This design was run with a modified .lib file in place of the original IHP SG13G2 PDK's. Gate delays, capacitances and power were changed (see the excerpt below), so these are not the results of the original IHP SG13G2. The PDK's .lef, .gds and wire RC files are unchanged.

===== config.mk =====
export PLATFORM = ihp-sg13g2
export DESIGN_NAME = rc4_stream_ctrl
export DESIGN_NICKNAME = d
export VERILOG_FILES = /design/src/rtl/rc4_pkg.sv /design/src/rtl/rc4_ks_fifo.sv /design/src/rtl/rc4_stream_ctrl.sv
export SDC_FILE = /design/constraint.sdc
export NUM_CORES = 1
export LEC_CHECK = 0
export BUFFER_PORTS_ARGS = -buffer_cell sg13g2_buf_4
export CORE_AREA = 17 17 231 234
export CTS_CLUSTER_DIAMETER = 40
export DETAILED_ROUTE_END_ITERATION = 7
export DIE_AREA = 0 0 248 251
export HOLD_SLACK_MARGIN = 0.1
export LIB_FILES = /design/modified/sg13g2_stdcell_typ_1p20V_25C.lib
export PLACE_DENSITY = 0.56
export SYNTH_ARGS = -nofsm -noshare
export SYNTH_HDL_FRONTEND = slang
export SYNTH_SLANG_ARGS = --single-unit

===== constraint.sdc =====
create_clock -name clk -period 3.77 [get_ports clk]
set_input_delay 0.754 -clock clk [delete_from_list [all_inputs] [get_ports clk]]
set_output_delay 0.754 -clock clk [all_outputs]
set_load 0.005 [all_outputs]

===== src/rtl/rc4_pkg.sv =====
// Shared RC4 definitions: default key size, controller state encoding and
// small helpers used by the stream controller and the RC4 core.
package rc4_pkg;

  localparam int RC4_KEY_SIZE  = 16;
  localparam int KS_FIFO_DEPTH = 8;
  localparam int KS_WIDTH      = 8;

  typedef enum logic [2:0] {
    ST_IDLE  = 3'd0,
    ST_RESET = 3'd1,
    ST_LOAD  = 3'd2,
    ST_WAIT  = 3'd3,
    ST_RUN   = 3'd4
  } rc4_ctrl_state_e;

  // True in the states where core output bytes are accepted into the buffer.
  function automatic logic is_streaming(rc4_ctrl_state_e s);
    return (s == ST_WAIT) || (s == ST_RUN);
  endfunction

  // True in the states where the RC4 core is held in reset.
  function automatic logic holds_core_reset(rc4_ctrl_state_e s);
    return (s == ST_IDLE) || (s == ST_RESET);
  endfunction

endpackage


===== src/rtl/rc4_ks_fifo.sv =====
// Keystream byte buffer. Head byte is presented combinationally, so a byte
// is visible the cycle after it is written. A push into a full buffer is
// accepted only if a pop frees a slot in the same cycle; otherwise the byte
// is dropped and reported on the dropped strobe.
module rc4_ks_fifo #(
  parameter int DEPTH = 8,
  parameter int WIDTH = 8
) (
  input  logic             clk,
  input  logic             rst,
  input  logic             flush,
  input  logic             push,
  input  logic [WIDTH-1:0] push_data,
  input  logic             pop,
  output logic [WIDTH-1:0] head,
  output logic             valid,
  output logic             dropped
);

  localparam int AW = $clog2(DEPTH);
  localparam logic [AW:0] FULL_FILL = (AW+1)'(DEPTH);

  logic [WIDTH-1:0] mem [DEPTH];
  logic [AW-1:0]    wr_ptr;
  logic [AW-1:0]    rd_ptr;
  logic [AW:0]      fill;
  logic             full;
  logic             do_pop;
  logic             do_push;

  assign valid   = (fill != '0);
  assign full    = (fill == FULL_FILL);
  assign do_pop  = pop && valid && !flush;
  assign do_push = push && !flush && (!full || do_pop);
  assign dropped = push && !flush && full && !do_pop;
  assign head    = valid ? mem[rd_ptr] : '0;

  // Pointers wrap naturally at DEPTH; fill tracks occupancy 0..DEPTH.
  always_ff @(posedge clk or posedge rst) begin
    if (rst) begin
      wr_ptr <= '0;
      rd_ptr <= '0;
      fill   <= '0;
    end else if (flush) begin
      wr_ptr <= '0;
      rd_ptr <= '0;
      fill   <= '0;
    end else begin
      if (do_push) wr_ptr <= wr_ptr + 1'b1;
      if (do_pop)  rd_ptr <= rd_ptr + 1'b1;
      case ({do_push, do_pop})
        2'b10:   fill <= fill + 1'b1;
        2'b01:   fill <= fill - 1'b1;
        default: fill <= fill;
      endcase
    end
  end

  // Storage carries no reset; occupancy alone decides what is visible.
  always_ff @(posedge clk) begin
    if (do_push) mem[wr_ptr] <= push_data;
  end

endmodule


===== src/rtl/rc4_stream_ctrl.sv =====
// RC4 stream controller: holds the host key, resets the external RC4 core,
// feeds it the key one byte per cycle, then buffers its keystream output.
//
//   state  | meaning
//   -------+-----------------------------------------------------------
//   IDLE   | core held in reset, host may write key bytes
//   RESET  | one-cycle core reset after an accepted start
//   LOAD   | core_key walks key_buf[0..KEY_SIZE-1], one byte per cycle
//   WAIT   | key loaded, waiting for the core's first valid byte
//   RUN    | every core_ready byte is pushed into the keystream buffer
module rc4_stream_ctrl
  import rc4_pkg::*;
#(
  parameter int KEY_SIZE   = RC4_KEY_SIZE,
  parameter int FIFO_DEPTH = KS_FIFO_DEPTH
) (
  input  logic                        clk,
  input  logic                        rst,
  input  logic                        key_we,
  input  logic [$clog2(KEY_SIZE)-1:0] key_addr,
  input  logic [7:0]                  key_wdata,
  input  logic                        start,
  input  logic                        stop,
  output logic [7:0]                  ks_data,
  output logic                        ks_valid,
  input  logic                        ks_ready,
  output logic                        busy,
  output logic                        overflow,
  output logic                        core_rst,
  output logic [7:0]                  core_key,
  input  logic                        core_ready,
  input  logic [7:0]                  core_k
);

  localparam int IW = $clog2(KEY_SIZE);
  localparam logic [IW-1:0] LOAD_LAST = IW'(KEY_SIZE - 1);

  rc4_ctrl_state_e state;
  rc4_ctrl_state_e state_nxt;
  logic [IW-1:0]   load_left;
  logic [IW-1:0]   load_left_nxt;
  logic [IW-1:0]   load_idx;
  logic [7:0]      key_buf [KEY_SIZE];

  logic start_ok;
  logic abort;
  logic push;
  logic pop;
  logic dropped;

  assign abort    = stop && (state != ST_IDLE);
  assign start_ok = (state == ST_IDLE) && start && !stop;
  assign load_idx = LOAD_LAST - load_left;
  assign push     = is_streaming(state) && core_ready && !stop;
  assign pop      = ks_valid && ks_ready;
  assign busy     = (state != ST_IDLE);

  // Host key buffer; writable only while idle so a running load is stable.
  always_ff @(posedge clk) begin
    if (key_we && (state == ST_IDLE)) key_buf[key_addr] <= key_wdata;
  end

  // State register and LOAD down-counter.
  always_ff @(posedge clk or posedge rst) begin
    if (rst) begin
      state     <= ST_IDLE;
      load_left <= '0;
    end else begin
      state     <= state_nxt;
      load_left <= load_left_nxt;
    end
  end

  // Next-state decode; stop overrides everything outside IDLE.
  always_comb begin
    state_nxt     = state;
    load_left_nxt = load_left;
    core_key      = 8'h00;
    case (state)
      ST_IDLE: begin
        if (start_ok) state_nxt = ST_RESET;
      end
      ST_RESET: begin
        state_nxt     = ST_LOAD;
        load_left_nxt = LOAD_LAST;
      end
      ST_LOAD: begin
        core_key = key_buf[load_idx];
        if (load_left == '0) state_nxt = ST_WAIT;
        else                 load_left_nxt = load_left - 1'b1;
      end
      ST_WAIT: begin
        if (core_ready) state_nxt = ST_RUN;
      end
      ST_RUN: begin
        state_nxt = ST_RUN;
      end
      default: begin
        state_nxt = ST_IDLE;
      end
    endcase
    if (abort) state_nxt = ST_IDLE;
  end

  // Core reset is registered from the next state so it lines up with it.
  always_ff @(posedge clk or posedge rst) begin
    if (rst) core_rst <= 1'b1;
    else     core_rst <= holds_core_reset(state_nxt);
  end

  // Sticky drop flag, cleared only by an accepted start or reset.
  always_ff @(posedge clk or posedge rst) begin
    if (rst)           overflow <= 1'b0;
    else if (start_ok) overflow <= 1'b0;
    else if (dropped)  overflow <= 1'b1;
  end

  rc4_ks_fifo #(
    .DEPTH (FIFO_DEPTH),
    .WIDTH (KS_WIDTH)
  ) u_ks_fifo (
    .clk       (clk),
    .rst       (rst),
    .flush     (abort),
    .push      (push),
    .push_data (core_k),
    .pop       (pop),
    .head      (ks_data),
    .valid     (ks_valid),
    .dropped   (dropped)
  );

endmodule


===== ihp-sg13g2_excerpts/config.mk =====
# Excerpt of ihp-sg13g2/config.mk
# A value set with ?= is a default, which the design's own settings replace.
export DONT_USE_CELLS += \
sg13g2_lgcp_1 \
sg13g2_sighold \
sg13g2_slgcp_1 \
sg13g2_dfrbp_2
export IO_PLACER_V ?= Metal2
export IO_PLACER_H ?= Metal3
export MIN_ROUTING_LAYER    ?= Metal2
export MAX_ROUTING_LAYER    ?= Metal5

===== ihp-sg13g2_excerpts/tech.lef =====
# Excerpt of ihp-sg13g2/lef/sg13g2_tech.lef
LAYER Metal2
  TYPE ROUTING ;
  DIRECTION VERTICAL ;
  PITCH 0.48 ;
  WIDTH 0.20 ;
END Metal2
LAYER Metal3
  TYPE ROUTING ;
  DIRECTION HORIZONTAL ;
  PITCH 0.42 ;
  WIDTH 0.20 ;
END Metal3
LAYER Metal4
  TYPE ROUTING ;
  DIRECTION VERTICAL ;
  PITCH 0.48 ;
  WIDTH 0.20 ;
END Metal4
LAYER Metal5
  TYPE ROUTING ;
  DIRECTION HORIZONTAL ;
  PITCH 0.42 ;
  WIDTH 0.20 ;
END Metal5
# Excerpt of ihp-sg13g2/lef/sg13g2_stdcell.lef
SITE CoreSite
  CLASS CORE ;
  SIZE 0.48 BY 3.78 ;
END CoreSite

===== ihp-sg13g2_excerpts/setRC.tcl =====
# Excerpt of ihp-sg13g2/setRC.tcl
# kohm/um and pF/um, for estimates until the routed wires are extracted.
set_layer_rc -layer Metal2 -resistance 2.53519E-03 -capacitance 1.69121E-04
set_layer_rc -layer Metal3 -resistance 1.54329E-03 -capacitance 1.82832E-04
set_layer_rc -layer Metal4 -resistance 6.31424E-04 -capacitance 1.66454E-04
set_layer_rc -layer Metal5 -resistance 6.84051E-04 -capacitance 8.57431E-05
set_wire_rc -signal -resistance 2.07259E-03 -capacitance 1.73072E-04
set_wire_rc -clock -resistance 2.48603E-03 -capacitance 1.44812E-04

===== ihp-sg13g2_excerpts/modified/cells.lib =====
/* modified .lib: these are not the original PDK's values */
/* An excerpt, not the whole library; the values are the modified ones that the flow read. It holds,
   for a selection of cell families, the type with the most total area after synthesis (run 1). Some
   cells of the worst setup path after synthesis (run 1) are included. Some of that path's arcs have
   their delay table, with only the index points near the path's slews and loads. Where several
   tables fit an arc's edges, the slowest sets its delay; tables that set no delay on this path are
   left out. Further tables are examples, with their first few index points only. Other cells,
   attributes and tables are omitted. */
/* /design/modified/sg13g2_stdcell_typ_1p20V_25C.lib (modified) */
library (sg13g2_stdcell_typ_1p20V_25C) {
  delay_model : table_lookup;
  capacitive_load_unit (1,pf);
  leakage_power_unit : "1pW";
  time_unit : "1ns";
  voltage_unit : "1V";
  nom_voltage : 1.2;
  power_lut_template (POWER_7x7ds1) {
    variable_1 : input_transition_time;
    variable_2 : total_output_net_capacitance;
  }
  lu_table_template (TIMING_DELAY_7x7ds1) {
    variable_1 : input_net_transition;
    variable_2 : total_output_net_capacitance;
  }
  power_lut_template (passive_POWER_7x1ds1) {
    variable_1 : input_transition_time;
  }
  cell (sg13g2_a21oi_1) {
    area : 9.072;
    cell_leakage_power : 66.3967;
    pin (Y) {
      direction : "output";
      function : "!((A1*A2)+B1)";
      max_capacitance : 0.3;
      timing () {
        related_pin : "A1";
        timing_sense : negative_unate;
        timing_type : combinational;
        cell_rise (TIMING_DELAY_7x7ds1) {
          index_1 ("0.0186, 0.0966, 0.174");
          index_2 ("0.001, 0.0234");
          values ( \
            "0.0379973, 0.144749", \
            "0.0588447, 0.171041", \
            "0.0702566, 0.193146" \
          );
        }
      }
    }
    pin (A1) {
      direction : "input";
      capacitance : 0.00379754;
    }
    pin (A2) {
      direction : "input";
      capacitance : 0.00384236;
    }
    pin (B1) {
      direction : "input";
      capacitance : 0.00362665;
    }
  }
  cell (sg13g2_and3_1) {
    area : 12.7008;
    cell_leakage_power : 73.331;
    pin (X) {
      direction : "output";
      function : "(A*B*C)";
      max_capacitance : 0.3;
      timing () {
        related_pin : "A";
        timing_sense : positive_unate;
        timing_type : combinational;
        cell_rise (TIMING_DELAY_7x7ds1) {
          index_1 ("0.0186, 0.0966, 0.174");
          index_2 ("0.001, 0.0234, 0.039");
          values ( \
            "0.0907994, 0.167163, 0.211566", \
            "0.122917, 0.199796, 0.24449", \
            "0.146297, 0.224727, 0.269443" \
          );
        }
      }
    }
    pin (A) {
      direction : "input";
      capacitance : 0.00215536;
    }
    pin (B) {
      direction : "input";
      capacitance : 0.00213725;
    }
    pin (C) {
      direction : "input";
      capacitance : 0.00214411;
    }
  }
  cell (sg13g2_buf_1) {
    area : 7.2576;
    cell_leakage_power : 56.2617;
    pin (X) {
      direction : "output";
      function : "A";
      max_capacitance : 0.3;
      timing () {
        related_pin : "A";
        timing_sense : positive_unate;
        timing_type : combinational;
        cell_rise (TIMING_DELAY_7x7ds1) {
          index_1 ("0.0966, 0.174");
          index_2 ("0.039, 0.0648");
          values ( \
            "0.214091, 0.293806", \
            "0.237921, 0.31777" \
          );
        }
      }
      internal_power () {
        related_pin : "A";
        rise_power (POWER_7x7ds1) {
          index_1 ("0.0186, 0.0966, 0.174");
          index_2 ("0.001, 0.0234, 0.039");
          values ( \
            "0.00571442, 0.00612442, 0.00611389", \
            "0.00544305, 0.00577911, 0.00585591", \
            "0.00548104, 0.00572757, 0.00573619" \
          );
        }
      }
    }
    pin (A) {
      direction : "input";
      capacitance : 0.00203705;
    }
  }
  cell (sg13g2_buf_4) {
    area : 14.5152;
    pin (X) {
      direction : "output";
      function : "A";
      max_capacitance : 1.2;
      timing () {
        related_pin : "A";
        timing_sense : positive_unate;
        timing_type : combinational;
        cell_rise (TIMING_DELAY_7x7ds1) {
          index_1 ("0.0186, 0.0966");
          index_2 ("0.001, 0.0936, 0.156");
          values ( \
            "0.0786576, 0.162584, 0.211448", \
            "0.124944, 0.210183, 0.258793" \
          );
        }
      }
    }
    pin (A) {
      direction : "input";
      capacitance : 0.00333193;
    }
  }
  cell (sg13g2_dfrbpq_1) {
    area : 48.9888;
    cell_leakage_power : 219.522;
    pin (Q) {
      direction : "output";
      function : "IQ";
      max_capacitance : 0.3;
      timing () {
        related_pin : "CLK";
        timing_sense : non_unate;
        timing_type : rising_edge;
        cell_rise (TIMING_DELAY_7x7ds1) {
          index_1 ("0.0186, 0.0966");
          index_2 ("0.001, 0.0234");
          values ( \
            "0.190701, 0.270298", \
            "0.236537, 0.316836" \
          );
        }
      }
    }
    pin (CLK) {
      direction : "input";
      capacitance : 0.0025758;
      internal_power () {
        rise_power (passive_POWER_7x1ds1) {
          index_1 ("0.0186, 0.0966");
          values ( \
            "0.00994212, 0.00959445" \
          );
        }
      }
    }
    pin (D) {
      direction : "input";
      capacitance : 0.00132025;
    }
    pin (RESET_B) {
      direction : "input";
      capacitance : 0.00473059;
    }
    ff (IQ,IQN) {
      clear : "RESET_B'";
      clocked_on : "CLK";
      next_state : "D";
    }
  }
  cell (sg13g2_inv_1) {
    area : 5.4432;
    cell_leakage_power : 32.7617;
    pin (Y) {
      direction : "output";
      function : "!(A)";
      max_capacitance : 0.3;
      timing () {
        related_pin : "A";
        timing_sense : negative_unate;
        timing_type : combinational;
        cell_rise (TIMING_DELAY_7x7ds1) {
          index_1 ("0.0186, 0.0966");
          index_2 ("0.001, 0.0234");
          values ( \
            "0.0259115, 0.10697", \
            "0.0501901, 0.160498" \
          );
        }
      }
    }
    pin (A) {
      direction : "input";
      capacitance : 0.00332624;
    }
  }
  cell (sg13g2_mux2_1) {
    area : 18.144;
    cell_leakage_power : 125.633;
    pin (X) {
      direction : "output";
      function : "(!S*A0)+(S*A1)";
      max_capacitance : 0.3;
      internal_power () {
        related_pin : "S";
        rise_power (POWER_7x7ds1) {
          index_1 ("0.0186, 0.0966");
          index_2 ("0.001, 0.0234, 0.039");
          values ( \
            "0.00780602, 0.00813334, 0.00815699", \
            "0.00772747, 0.00803819, 0.00808841" \
          );
        }
      }
    }
    pin (A0) {
      direction : "input";
      capacitance : 0.00339227;
    }
    pin (A1) {
      direction : "input";
      capacitance : 0.00351922;
    }
    pin (S) {
      direction : "input";
      capacitance : 0.00616138;
    }
  }
  cell (sg13g2_mux4_1) {
    area : 38.1024;
    pin (X) {
      direction : "output";
      function : "(A0*(!S0*!S1))+(A1*(S0*!S1))+(A2*(!S0*S1))+(A3*(S0*S1))";
      max_capacitance : 0.3;
      timing () {
        related_pin : "A3";
        timing_sense : positive_unate;
        timing_type : combinational;
        cell_fall (TIMING_DELAY_7x7ds1) {
          index_1 ("0.0186, 0.0966");
          index_2 ("0.001, 0.0234");
          values ( \
            "0.202542, 0.298057", \
            "0.238629, 0.333978" \
          );
        }
      }
      timing () {
        related_pin : "S1";
        timing_sense : negative_unate;
        timing_type : combinational;
        when : "(A1 * !A3 * S0)";
        cell_fall (TIMING_DELAY_7x7ds1) {
          index_1 ("0.174, 0.3294, 0.6408");
          index_2 ("0.001, 0.0234, 0.039");
          values ( \
            "0.193152, 0.28537, 0.331488", \
            "0.228277, 0.320572, 0.366634", \
            "0.278535, 0.370662, 0.41696" \
          );
        }
      }
    }
    pin (A0) {
      direction : "input";
      capacitance : 0.00339453;
    }
    pin (A1) {
      direction : "input";
      capacitance : 0.00336688;
    }
    pin (A2) {
      direction : "input";
      capacitance : 0.00339288;
    }
    pin (A3) {
      direction : "input";
      capacitance : 0.00346823;
    }
    pin (S0) {
      direction : "input";
      capacitance : 0.0100635;
    }
    pin (S1) {
      direction : "input";
      capacitance : 0.00612202;
    }
  }
  cell (sg13g2_nand2_1) {
    area : 7.2576;
    cell_leakage_power : 41.4353;
    pin (Y) {
      direction : "output";
      function : "!(A*B)";
      max_capacitance : 0.3;
      timing () {
        related_pin : "A";
        timing_sense : negative_unate;
        timing_type : combinational;
        cell_rise (TIMING_DELAY_7x7ds1) {
          index_1 ("0.0186, 0.0966, 0.174");
          index_2 ("0.001, 0.0234");
          values ( \
            "0.0184016, 0.0703568", \
            "0.0354015, 0.104906", \
            "0.0438852, 0.132279" \
          );
        }
      }
    }
    pin (A) {
      direction : "input";
      capacitance : 0.00251076;
    }
    pin (B) {
      direction : "input";
      capacitance : 0.00259096;
    }
  }
  cell (sg13g2_nor2_1) {
    area : 7.2576;
    cell_leakage_power : 32.3402;
    pin (Y) {
      direction : "output";
      function : "!(A+B)";
      max_capacitance : 0.3;
    }
    pin (A) {
      direction : "input";
      capacitance : 0.00340556;
    }
    pin (B) {
      direction : "input";
      capacitance : 0.00326935;
    }
  }
  cell (sg13g2_nor2b_1) {
    area : 9.072;
    pin (Y) {
      direction : "output";
      function : "!(A+!B_N)";
      max_capacitance : 0.3;
      timing () {
        related_pin : "B_N";
        timing_sense : positive_unate;
        timing_type : combinational;
        cell_fall (TIMING_DELAY_7x7ds1) {
          index_1 ("0.0186, 0.0966");
          index_2 ("0.001, 0.0234");
          values ( \
            "0.071893, 0.137761", \
            "0.112635, 0.179944" \
          );
        }
      }
    }
    pin (A) {
      direction : "input";
      capacitance : 0.0032743;
    }
    pin (B_N) {
      direction : "input";
      capacitance : 0.00253784;
    }
  }
  cell (sg13g2_o21ai_1) {
    area : 9.072;
    cell_leakage_power : 72.1848;
    pin (Y) {
      direction : "output";
      function : "!((A1+A2)*B1)";
      max_capacitance : 0.3;
      timing () {
        related_pin : "A1";
        timing_sense : negative_unate;
        timing_type : combinational;
        cell_rise (TIMING_DELAY_7x7ds1) {
          index_1 ("0.0186, 0.0966, 0.174");
          index_2 ("0.001, 0.0234, 0.039");
          values ( \
            "0.0541416, 0.181138, 0.268097", \
            "0.0772321, 0.207386, 0.294574", \
            "0.092246, 0.22985, 0.317357" \
          );
        }
      }
    }
    pin (A1) {
      direction : "input";
      capacitance : 0.00418072;
    }
    pin (A2) {
      direction : "input";
      capacitance : 0.00414234;
    }
    pin (B1) {
      direction : "input";
      capacitance : 0.00397994;
    }
  }
  cell (sg13g2_or2_1) {
    area : 9.072;
    cell_leakage_power : 71.2349;
    pin (X) {
      direction : "output";
      function : "(A+B)";
      max_capacitance : 0.3;
      timing () {
        related_pin : "A";
        timing_sense : positive_unate;
        timing_type : combinational;
        cell_rise (TIMING_DELAY_7x7ds1) {
          index_1 ("0.0186, 0.0966, 0.174");
          index_2 ("0.001, 0.0234");
          values ( \
            "0.043966, 0.095426", \
            "0.0729537, 0.124822", \
            "0.0916477, 0.144194" \
          );
        }
      }
    }
    pin (A) {
      direction : "input";
      capacitance : 0.00264156;
    }
    pin (B) {
      direction : "input";
      capacitance : 0.00245792;
    }
  }
  cell (sg13g2_tiehi) {
    area : 7.2576;
    cell_leakage_power : 23.8071;
    pin (L_HI) {
      direction : "output";
      function : "1";
    }
  }
  cell (sg13g2_xnor2_1) {
    area : 14.5152;
    cell_leakage_power : 118.808;
    pin (Y) {
      direction : "output";
      function : "!(A^B)";
      max_capacitance : 0.3;
      timing () {
        related_pin : "A";
        timing_sense : non_unate;
        timing_type : combinational;
        cell_rise (TIMING_DELAY_7x7ds1) {
          index_1 ("0.0186, 0.0966, 0.174");
          index_2 ("0.001, 0.0234, 0.039");
          values ( \
            "0.0391652, 0.134219, 0.19897", \
            "0.0589952, 0.15738, 0.222393", \
            "0.071314, 0.177384, 0.242959" \
          );
        }
      }
    }
    pin (A) {
      direction : "input";
      capacitance : 0.00567801;
    }
    pin (B) {
      direction : "input";
      capacitance : 0.00513919;
    }
  }
}

Results with the modified .lib:
Use of the excerpt's cells after synthesis (run 1)

Cells by type:

| cell                          | number | total area (um2) |
|---|---|---|
| dfrbpq_1                      | 211    | 10336.6 |
| mux2_1                        | 198    | 3592.5 |
| mux4_1                        | 54     | 2057.5 |
| buf_1                         | 44     | 319.3 |
| buf_4                         | 15     | 217.7 |
| a21oi_1                       | 23     | 208.7 |
| nor2_1                        | 27     | 196.0 |
| nand2_1                       | 24     | 174.2 |
| nor2b_1                       | 9      | 81.6 |
| inv_1                         | 14     | 76.2 |
| xnor2_1                       | 4      | 58.1 |
| o21ai_1                       | 4      | 36.3 |
| or2_1                         | 4      | 36.3 |
| and3_1                        | 2      | 25.4 |
| tiehi                         | 1      | 7.3 |
| types not in the excerpt (21) | 100    | 1139.3 |
| all cells                     | 734    | 18563.0 |

Cell delays on the worst setup path before layout (run 1)

OpenSTA, ideal clock, no wires.

Path kind: register to output
Clock arrival at the launching flip-flop: 0.0000 ns

Arc by arc:

| cell     | pins     | edge in and out | input transition (ns) | fanout | load capacitance (pF) | cell delay (ns) |
|---|---|---|---|---|---|---|
| dfrbpq_1 | CLK to Q | rise to rise    | 0.0000                | 1      | 0.0035                | 0.1885 |
| buf_4    | A to X   | rise to rise    | 0.0325                | 10     | 0.0916                | 0.1692 |
| buf_1    | A to X   | rise to rise    | 0.1167                | 10     | 0.0619                | 0.2910 |
| mux4_1   | S1 to X  | rise to fall    | 0.2877                | 1      | 0.0034                | 0.2288 |
| mux4_1   | A3 to X  | fall to fall    | 0.0524                | 1      | 0.0025                | 0.2246 |
| nor2b_1  | B_N to Y | fall to fall    | 0.0482                | 1      | 0.0050                | 0.0992 |

Data arrival time: 1.2014 ns
Data required time: 3.0160 ns
Setup slack: 1.8146 ns

Results with the modified .lib:
==> results of run 1 <==
layout make-up:
cell class,count,area [µm²]
Fill cell,2410,22100
Timing Repair Buffer,102,1080
Inverter,16,90.7
Clock inverter,16,145
Multi-Input combinational cell,422,7300
Clock buffer,76,2750
Tie cell,192,1390
Sequential cell,211,10300
logic make-up (layout without fill, tap and decap cells):
family | after synthesis | after routing | synth area share
simple gates | 126 | 126 | 0.0628
xor+xnor | 7 | 7 | 0.00547
buf+inv | 100 | 210 | 0.0496
compound gates | 36 | 36 | 0.0194
flops | 211 | 211 | 0.557
other cells | 1 | 192 | 0.000391
mux | 253 | 253 | 0.305
through the flow:
| step | instance area (µm²) | power (mW) | utilization | cells | setup WS [ps] |
|---|---|---|---|---|---|
| global route | 23100 | 8.08 | 0.511 | 1035 | 769 |
| floorplan | 19900 | 4.39 | - | 925 | 1810 |
| finish | 23100 | 7.80 | 0.511 | 1035 | 893 |
| detailed placement | 20200 | 4.65 | 0.447 | 943 | 1240 |
| CTS | 23100 | 7.85 | 0.511 | 1035 | 868 |
| global placement | 20200 | 4.64 | 0.447 | 943 | 1250 |
power breakdown:
group	switching (mW)	internal, mW
clock network	0.863	2.33
logic	0.410	0.670
registers	0.232	3.30
total	1.51	6.30
routing by layer:
metal,vias up,routed length [µm]
Metal1,3240,-
Metal2,2641,17100
Metal3,16,14500
Metal4,0,32
Metal5,-,0
placed cells by master (no fill, tap or decap), types with 2 or more instances in the layout:
master / n
o21ai_1: 4
nand3b_1: 4
nor3_2: 8
mux4_1: 54
nor2_2: 5
mux2_1: 198
nor2b_1: 9
buf_4: 46
or3_1: 2
nor2_1: 27
a21o_1: 2
and3_1: 2
nor3_1: 7
buf_1: 53
inv_4: 8
inv_2: 10
nand3_1: 14
a21oi_1: 23
tiehi: 192
buf_16: 48
dfrbpq_1: 211
nand2_1: 24
or2_1: 4
xnor2_1: 4
buf_2: 9
a221oi_1: 4
xor2_1: 3
buf_8: 22
nor4_1: 2
nand2b_1: 14
a22oi_1: 3
inv_1: 14
critical path, stage by stage (launching register included):
cell and delay [ps]:
dfrbpq_1 420, buf_1 500, mux4_1 410, mux4_1 250
nor2b_1 100, buf_4 100
worst paths after layout:
path,startpoint,to,slack (ps)
setup / recovery,load_left[0],core_key[6],890
hold / removal,overflow,overflow,320
setup reg to reg,state[1],u_ks_fifo.mem[3][4],1690
hold reg to reg,overflow,overflow,320
max in group asynchronous,rst,u_ks_fifo.fill[0],2600
min in group asynchronous,rst,u_ks_fifo.wr_ptr[0],850
sequential cells by signal (all words and copies together) (netlist names):
register,cells
load_left,4
u_ks_fifo.fill,4
u_ks_fifo.rd_ptr,3
key_buf,128
state,3
u_ks_fifo.mem,64
overflow,1
core_rst,1
u_ks_fifo.wr_ptr,3
==> results.md, run 1 <==
- The count of cells resized by post-cts repair is 0.
- Power spread over the standard cell area amounts to 338 mW/mm².
- The clock-pin slew reported for the worst setup and hold paths after clock tree synthesis is 20 ps.
- The number of warning messages in the yosys log is 1.
- The effective utilization at floorplan is 0.411.
- After detailed routing, the number of vias per cell comes to about 5.7.
- Synthesis instantiated 36 different standard cells from the library.
- The number of buffers inserted for hold repair after clock tree synthesis is 0.
- The H-tree was split into 3 levels.
- The layer flagged by global routing as most heavily used is Metal2.
- Counting instances in the post-synthesis netlist gives the leading cell types as dfrbpq_1, mux2_1, mux4_1, buf_1, nor2_1.
- The tool flagged a number of max-cap violations equal to 0.
- For this run, the top clock speed supported by timing is approximately 0.35 GHz.
- The worst setup skew after layout is about 4.6 ps.
- The die covers 0.0622 mm².
- The total number of nets in the final design is about 1,000.
- dfrbpq_1 takes more of the synthesized area than any other cell.
- The number of buffers created by CTS is 56.
- The detailed router finished its first iteration with 216 violations.
- The worst setup path category is flop to output port.
- The post-synthesis instance total is between 700 and 800.
- At the end of routability-driven placement, the weighted congestion stood at between 0.4 and 0.5.
- The peak supply drop is ~7.8 mV.
- The cell depth of the worst flop-to-flop path is 5.
- The element type at the critical path start is a flop.
- The via count of the first global-routing pass is approximately 6,600.
- The most common cell in the netlist is dfrbpq_1.
- Counting instances, the worst hold path has a depth of 2.
- In the global route stage, Metal2 resource usage came out at 0.166.
- Data on the critical path arrives at its endpoint at 2120 ps.
- The worst slack on hold paths is 320 ps.
- For the finished layout, the period the worst path requires is 2880 ps.
- 0 antenna diodes ended up in the layout.
- The longest clock path from root to sink contains 3 buffers.
- The total area inside the core boundary comes to 0.0452 mm².
- The clock root buffer master is buf_8.
- The final setup violation count is 0.
- The width of the die is 248 µm.
- Summed over all failing endpoints, the final setup total negative slack is 0 ps.
- The DRC violation count after routing is 0.
- The tap cell count is 0.
- The Metal4 capacity usage during global routing is 0.
- The fraction of final layout cells with drive strength greater than 1 is 0.154.
- The pre-antenna-repair detailed-routing pass consisted of 4 iterations.
- The total count of hold-check failures in the final report is 0.
- Setup repair after global routing left no endpoint under its margin.
- The share of synthesized area in the top cell type comes to 0.557.
- Relative to the synthesized area, the layout overhead comes to 24.4%.
- The detailed-route wire length per cell is 30.6 µm.
- The mean area per synthesized cell is 25.3 µm².
- The final count of pins violating max slew is 0.
- The normalized max-slew margin is 0.706.
- The count of nets left with antenna violations after detail routing is 0.
- The mapped netlist covers 0.0186 mm².
- By area the synthesized netlist is led by dfrbpq_1, mux2_1, mux4_1, buf_1, buf_4.
- The sequential fraction of the synthesis area is 0.557.
- The estimated wirelength of the detail-placed design is 22,100 µm.
- In this run the static leakage power is between 600 and 700 nW.
- The total setup buffers inserted after CTS is 0.
- The flow ran to the end, and the final reports show no timing, DRC or antenna violations.
- The total I/O pin count is 47.
- The max-fanout violation count came to 0.
- The sink count of the clock tree is 211.
- From bottom edge to top edge, the die measures 251 µm.
- At the worst endpoint, the required time is slightly above 3000 ps.
- The count of state elements after synthesis is 211.
- The clock insertion delay at the later pin of the skew report is 340 ps.
- TritonCTS built the clock tree.
- The capturing element type of the critical path is an output port.
- The worst hold path belongs to the class flop to flop.
- The routed wire length is 31,700 µm.
- The number of antenna violations at the first check in global routing is 0.
- The largest net degree at the start of global routing is 9.
- In the global route stage, Metal3 resource usage came out at 0.115.
- The routed layout has between 5,000 and 6,000 vias.
- The first global-routing pass estimated roughly 48,000 µm of wire.
- The most used flip-flop cell after synthesis is dfrbpq_1.
- Along the worst path, the maximum fanout reaches 8.
- Dividing the final minimum period by the clock period gives 0.763.
- The placement row count is 56.
- The global route total overflow is 0.
- For the pin with the worst max-slew slack, the measured transition is 736 ps.
- Input and output buffers added on the ports amount to 46.
- The overall global routing resource usage is 0.0689.
Power figures use the tool's default switching activity.
==> run 2: changes to the inputs <==
- clock period: 3.77 -> 2.7 ns (I/O delays scaled with it)
Results with the modified .lib:
==> run 2 against run 1 <==
Net effect: sequential share of layout area shrank 0.19 points; via count up 1.5%; wire length decreased by 0.84%; clock power up 36%; global-route usage fell by 0.11 points; design area increased by 0.45%; final cell count up 1.7%; largest cell class unchanged.
==> results.md, run 2 (synthesis results as in run 1) <==
- The flow ran to the end, and the final reports show no timing, DRC or antenna violations.
- The total area of sequential cells is 0.0103 mm² (about the same).
- The normalized max-slew margin is 0.786 (+0.0795).
- The final setup slack of the worst path is 281 ps (-612 ps).
- The tap cell count is 0 (unchanged).
- The number of fillers in the final layout is 2,378 (-1.3%).
- The overall global routing resource usage is 0.0678 (-0.00110).
- The standard cell with the maximum stage delay on the critical path is buf_2.
- The iteration count of the initial detailed-routing pass is 4 (unchanged).
- The area growth from synthesis to layout is 25.0%.
- The routed length on Metal2 was 17,000 µm (-0.57%).
- The largest registers in the layout are key_buf x128, u_ks_fifo.mem x64.
- Ranked by flip-flop count, first place goes to key_buf.
- The first-pass GRT wire length is 47,800 µm (-1.0%).
- The routed wire length is 31,400 µm (-0.84%).
- The number of buffers on the longest clock path is 3 (unchanged).
- The estimated wirelength of the detail-placed design came to 22,500 µm (+1.7%).
- The library cell used most frequently in the layout, excluding fill and tap cells, is dfrbpq_1.
- STA classifies the critical path endpoint as an output port.
- The cell class contributing the biggest share of worst-path delay is multiplexers.
- The placement row count is 56 (unchanged).
- The routability congestion estimate is 0.449 (+1.0%).
- The effective utilization at floorplan was 0.411 (unchanged).
- The number of antenna violations at the first check in global routing is 0 (unchanged).
- The largest stage delay on the critical path came to 320 ps (-180 ps).
- The number of buffers created by CTS is 55 (-1.8%).
- The DRC violation count after routing was 0 (unchanged).
- The count of nets left with antenna violations after detail routing is 0 (unchanged).
- The y dimension of the die is 251 µm (unchanged).
- The largest net degree at the start of global routing is 9 (unchanged).
- The number of buffers inserted for hold repair after clock tree synthesis was 0 (unchanged).
- The buffers plus inverters on the worst setup path came to 2 (unchanged).
- The final non-filler cell area is 0.0232 mm² (+0.45%).
- The final setup violation count is 0 (unchanged).
- The final cell count without fillers is 1,053 (+1.7%).
- The fraction of final layout cells with drive strength greater than 1 is 0.162 (+0.00877).
- The max-fanout violation count is 0 (unchanged).
- The total number of H-tree levels is 3 (unchanged).
- The maximum fanout along the worst path is 8 (unchanged).
- The final count of pins violating max slew was 0 (unchanged).
- The total number of nets in the final design is 1,044 (+1.6%).
- The clock root buffer master is buf_8.
- The detailed-route wire length per cell was 29.8 µm (-2.5%).
- The sink count of the clock tree came to 211 (unchanged).
- The transition time at the pin with the least slew margin was 537 ps (-199 ps).
- The total count of hold-check failures in the final report is 0 (unchanged).
- The total power is 10.8 mW (+39%).
- The smallest clock period supported by the final layout is computed as 2420 ps.
- The number of DRC markers after the initial detailed-route iteration is 223 (+3.2%).
- The width of the die is 248 µm (unchanged).
- The placed instance area came to 0.0204 mm² (+0.75%).
- The global route total overflow is 0 (unchanged).
- The clock-pin slew reported for the worst setup and hold paths after clock tree synthesis came to 30 ps (about the same).
- The final-layout setup total negative slack is 0 ps (unchanged).
- The power per cell area is 466 mW/mm² (+38%).
- The via density per instance is 5.69 (-0.19%).
- The peak supply drop is 11.2 mV (+44%).
- Setup repair after global routing left no endpoint under its margin.
- The worst setup skew after layout is 10.5 ps (+5.89 ps).
- The amount of wire on Metal4 after detailed routing was 398 µm (+1100%).
- The cell count after placement was 960 (+1.8%).
- The via count of the first global-routing pass was 6,650 (+0.77%).
- The critical path data required time is 2160 ps (-860 ps).
- The highest routing layer actually used is Metal4.
- The die footprint is 0.0622 mm² (unchanged).
- Traced cell by cell, the critical path runs through buf_2, mux4_1, mux4_1, nor2b_1, buf_4.
- For this run, the top clock speed supported by timing is 0.413 GHz.
- The multi-input logic area was 0.00730 mm² (unchanged).
- The number of diodes added for antenna fixing came to 0 (unchanged).
- The core outline area is 0.0452 mm² (unchanged).
- The setup path with the least slack is of type flop to output port.
- The via count came to 5,988 (+1.5%).
- The standby leakage power is 661 nW (+0.17%).
- The most common cell type on the critical path is mux4_1.
- TritonCTS built the clock tree.
- The final core utilization was 0.513 (+0.00229).
- The number of flip-flops in the largest register is 128 (unchanged).
- The worst slack on hold paths is 325 ps (+4.21 ps).
- The clock insertion delay at the later pin of the skew report was 340 ps (about the same).
- The placement-stage worst setup slack came to 507 ps (-734 ps).
- The amount of wire on Metal3 after detailed routing came to 14,000 µm (-3.7%).
- The arrival time of the worst setup path came to 1880 ps (-240 ps).
- The number of maximum-capacitance violations is 0 (unchanged).
- In this run the worst hold path is classified as flop to flop.
- The final cycle utilization of the critical path is 0.896.
- The total I/O pin count came to 47 (unchanged).
- The top cell types in the final layout, fill and taps aside, are dfrbpq_1, mux2_1, tiehi.
- The element type at the critical path start is a flop.
- The count of buffers inserted at the top-level ports is 46 (unchanged).
run 2: cell types whose count changed in the layout (fill, tap and decap cells not counted):
cell	delta
buf_4	+2
buf_8	-4
buf_2	+14
inv_4	-1
dfrbpq_2	+1
dfrbpq_1	-1
buf_1	+7
run 2: worst reg2reg max path: cells and delay by family (launching register included):
kind | cells | stage delay, ps
buffers and inverters | 1 | 300
DFF | 1 | 310
muxes | 1 | 230
and+or+nand+nor | 4 | 1010
run 2: path summary, 6_finish.rpt:
kind                                             to  depth (start not counted)          from  slack [ps]
worst max-delay path                    core_key[1]                          5  load_left[0]         280
worst min-delay path                       overflow                          2      overflow         320
worst max register to register       key_buf[15][2]                          6      state[1]         700
worst min register to register             overflow                          2      overflow         320
max in group asynchronous       u_ks_fifo.wr_ptr[1]                          3           rst        1790
min in group asynchronous       u_ks_fifo.rd_ptr[0]                          2           rst         560
run 2: layer usage:
layer / vias to the layer above / track usage
Metal1: 3273 / -
Metal2: 2660 / 0.168
Metal3: 55 / 0.110
Metal4: 0 / 0
Metal5: - / 0
run 2: final cells by class:
| type | instances | share of cell area |
|---|---|---|
| Sequential cell | 211 | 0.446 |
| Multi-Input combinational cell | 422 | 0.315 |
| Clock buffer | 78 | 0.117 |
| Tie cell | 192 | 0.0601 |
| Timing Repair Buffer | 119 | 0.0531 |
| Clock inverter | 15 | 0.00579 |
| Inverter | 16 | 0.00391 |
run 2: report_power, final:
group	total (mW)	switching, mW	internal, mW
registers	4.93	0.319	4.61
clock network	4.35	1.18	3.18
logic	1.53	0.597	0.936
run 2: repair_timing:
action	CTS	global route
setup endpoints to repair	0	1
resized for setup	0	1
setup buffers	0	0
==> run 3: changes to the inputs <==
- ABC_AREA: not set -> 1
- CORE_AREA: 17 17 231 234 -> 17 17 234 237
- DIE_AREA: 0 0 248 251 -> 0 0 251 254
Results with the modified .lib:
==> run 3 against run 2 <==
Net effect: total power grew 21%; non-clock buffer count grew 39; count of clock-buffer cells in the layout grew 3; sequential cell count is the same; sequential power grew 11%; setup slack gained 34 ps; register-to-register slack gained 140 ps; clock power grew 15%; largest cell class unchanged.
==> results.md, run 3 <==
- The critical path data required time was 2160 ps (about the same).
- In the synthesized netlist the dominant register cell turns out to be dfrbpq_1.
- Setup repair after global routing left no endpoint under its margin.
- The post-synthesis instance total is 1,233 (+68%).
- The largest registers in the layout are key_buf x128, u_ks_fifo.mem x64.
- The number of buffers on the longest clock path is 3 (unchanged).
- The clock-pin slew reported for the worst setup and hold paths after clock tree synthesis is 30 ps (about the same).
- The run finished with clean final reports.
- The global route total overflow is 0 (unchanged).
- The total count of hold-check failures in the final report is 0 (unchanged).
- The die footprint was 0.0638 mm² (+2.4%).
- The routability congestion estimate is 0.454 (+1.2%).
- The final-layout setup total negative slack is 0 ps (unchanged).
- The width of the die is 251 µm (+1.2%).
- The total number of nets in the final design is 1,577 (+51%).
- The mean area per synthesized cell is 15.5 µm² (-39%).
- The library cell occupying the most area in the post-synthesis netlist is dfrbpq_1.
- The standby leakage power is 663 nW (+0.38%).
- Among all cell types in the netlist, the one instantiated most often is o21ai_1.
- The capturing element type of the critical path is an output port.
- Leaving out fill and tap cells, the most frequent cells in the layout are o21ai_1, nand2_1, dfrbpq_1.
- The iteration count of the initial detailed-routing pass is 5 (+1).
- The number of distinct library cells after synthesis is 29 (-19%).
- The y dimension of the die is 254 µm (+1.2%).
- The routed wire length came to 37,700 µm (+20%).
- The share of the synthesized netlist area taken by xor and xnor gates is 0.00152 (-0.00395).
- The total number of H-tree levels came to 3 (unchanged).
- The sequential fraction of the synthesis area is 0.542 (-0.0148).
- The count of cells resized by post-cts repair is 0 (unchanged).
- The tap cell count is 0 (unchanged).
- The placed instance area is 0.0209 mm² (+2.9%).
- More flip-flops sit in one register than any other, and that register is key_buf.
- The max-fanout violation count was 0 (unchanged).
- The commonest non-fill, non-tap cell in the layout is o21ai_1.
- The number of antenna violations at the first check in global routing is 0 (unchanged).
- The number of flip-flops in the largest register is 128 (unchanged).
- The via count was 8,788 (+47%).
- The number of maximum-capacitance violations is 0 (unchanged).
- The final setup violation count is 0 (unchanged).
- The sink count of the clock tree is 211 (unchanged).
- The arrival time of the worst setup path was 1840 ps (-40 ps).
- The shortest clock period the worst path allows after layout is 2380 ps (-34.3 ps).
- The core outline area came to 0.0466 mm² (+3.2%).
- The placement row count is 57 (+1.8%).
- The number of fillers in the final layout came to 2,689 (+13%).
- The number of buffers inserted for hold repair after clock tree synthesis was 0 (unchanged).
- The portion of netlist area occupied by mux cells is 0.00285 (-0.303).
- The count of nets left with antenna violations after detail routing came to 0 (unchanged).
- The final core utilization is 0.520 (+0.00670).
- The number of DRC markers after the initial detailed-route iteration is 424 (+90%).
- The via count of the first global-routing pass was 8,896 (+34%).
- The number of diodes added for antenna fixing is 0 (unchanged).
- The normalized max-slew margin is 0.808 (+0.0220).
- The effective utilization at floorplan was 0.409 (-0.00168).
- The fraction of final layout cells with drive strength greater than 1 was 0.112 (-0.0507).
- The number of buffers created by CTS is 59 (+7.3%).
- The count of state elements after synthesis is 211 (unchanged).
- The estimated wirelength of the detail-placed design is 28,500 µm (+26%).
- The total I/O pin count is 47 (unchanged).
- TritonCTS built the clock tree.
- The first-pass GRT wire length is 58,700 µm (+23%).
- The power per cell area was 540 mW/mm² (+16%).
- The flop-to-flop setup slack came to 840 ps (+140 ps).
- The synthesized-area fraction occupied by ao, oa, aoi and oai cells came to 0.166 (+0.147).
- By area the synthesized netlist is led by dfrbpq_1, o21ai_1, nand2_1, nand3_1, nand2b_1.
- STA classifies the critical path startpoint as a flop.
- The worst setup skew after layout is 8.50 ps (-1.98 ps).
- The via density per instance came to 5.52 (-3.0%).
- The final count of pins violating max slew was 0 (unchanged).
- The DRC violation count after routing came to 0 (unchanged).
- The clock root buffer master is buf_8.
- The final non-filler cell area came to 0.0242 mm² (+4.5%).
- The top achievable clock speed is 0.419 GHz (+1.4%).
- The number of warning messages in the yosys log is 1 (unchanged).
- The clock insertion delay at the later pin of the skew report is 360 ps (+20 ps).
- The maximum fanout along the worst path is 8 (unchanged).
- The classification of the worst-slack hold path is flop to flop.
- The detailed-route wire length per cell came to 23.7 µm (-21%).
- The area share of the leading cell type in the synthesized netlist is 0.542 (-0.0148).
- The critical path is of the flop to output port type.
- The largest net degree at the start of global routing is 9 (unchanged).
- The transition time at the pin with the least slew margin came to 481 ps (-55.1 ps).
- The total setup buffers inserted after CTS is 0 (unchanged).
- Compared with the post-synthesis result, the final layout area differs by 27.1%.
- The count of buffers inserted at the top-level ports is 46 (unchanged).
- The final cycle utilization of the critical path is 0.883 (-0.0127).
- The overall global routing resource usage is 0.0781 (+0.0103).
- The peak supply drop was 16.6 mV (+49%).
- The post-synthesis instance area is 0.0191 mm² (+2.7%).
- The main combinational cell family by area after synthesis is simple AND/OR/NAND/NOR gates.
- The area share of and/or/nand/nor cells after synthesis is 0.201 (+0.138).
- Counting instances in the post-synthesis netlist gives the leading cell types as o21ai_1, nand2_1, dfrbpq_1, inv_1, nand3_1.
## run 3: cell count changes after synthesis, sizes merged, moves of 75 or more
cell | previous run | this run
inv | 16 | 113
mux2 | 199 | 3
o21ai | 4 | 284
nand3 | 14 | 96
nand2 | 25 | 247
nand2b | 14 | 89
## run 3: through the flow
| stage | cells | hold slack [ps] | setup slack [ps] | total power, mW |
|---|---|---|---|---|
| floorplan | 1424 | 292 | 1140 | 7.23 |
| global placement | 1489 | 303 | 681 | 8.10 |
| detailed placement | 1489 | 306 | 673 | 8.13 |
| CTS | 1593 | 316 | 277 | 13.2 |
| global route | 1593 | 324 | 132 | 13.7 |
| finish | 1593 | 312 | 315 | 13.1 |
## run 3: cells by family (layout without fill, tap and decap cells)
group	after synthesis	in the layout
AOI/OAI and AO/OA	344	344
xor gates and xnor gates	2	2
buffers and inverters	206	375
DFF	211	211
muxes	3	3
other	1	192
and+or+nand+nor	466	466
## run 3: cell type report
cell class	instances	area (µm²)	share of cell area
Sequential cell	211	10300	0.426
Multi-Input combinational cell	815	7080	0.292
Clock buffer	81	3070	0.127
Timing Repair Buffer	158	1480	0.0611
Tie cell	192	1390	0.0575
Inverter	113	640	0.0264
Clock inverter	23	236	0.00973
## run 3: worst max-delay path, cell delays in order (launching register included)
cell and delay (ps):
dfrbpq_1 230, buf_1 150, buf_1 210, buf_1 260, mux2_1 250, a21oi_1 60, nor2b_1 140, a221oi_1 70
buf_4 110
## run 3: final timing paths
path	from	end	cells after the start
max	load_left[2]	core_key[6]	8
min	u_ks_fifo.mem[7][3]	u_ks_fifo.mem[7][3]	2
max reg2reg	state[0]	key_buf[11][4]	9
min reg2reg	u_ks_fifo.mem[7][3]	u_ks_fifo.mem[7][3]	2
max in group asynchronous	rst	u_ks_fifo.rd_ptr[2]	3
min in group asynchronous	rst	overflow	2
## run 3: layer usage
| metal | global-route usage | wire [µm] | up-vias |
|---|---|---|---|
| Metal2 | 0.191 | 20300 | 3916 |
| Metal4 | 0.000867 | 1110 | 0 |
| Metal5 | 0 | 0 | - |
| Metal3 | 0.126 | 16400 | 161 |
| Metal1 | - | - | 4711 |
## run 3: where the power goes
group	internal [mW]	switching, mW
sequential	5.09	0.386
combinational	1.02	1.60
clock	3.66	1.34
total	9.78	3.33
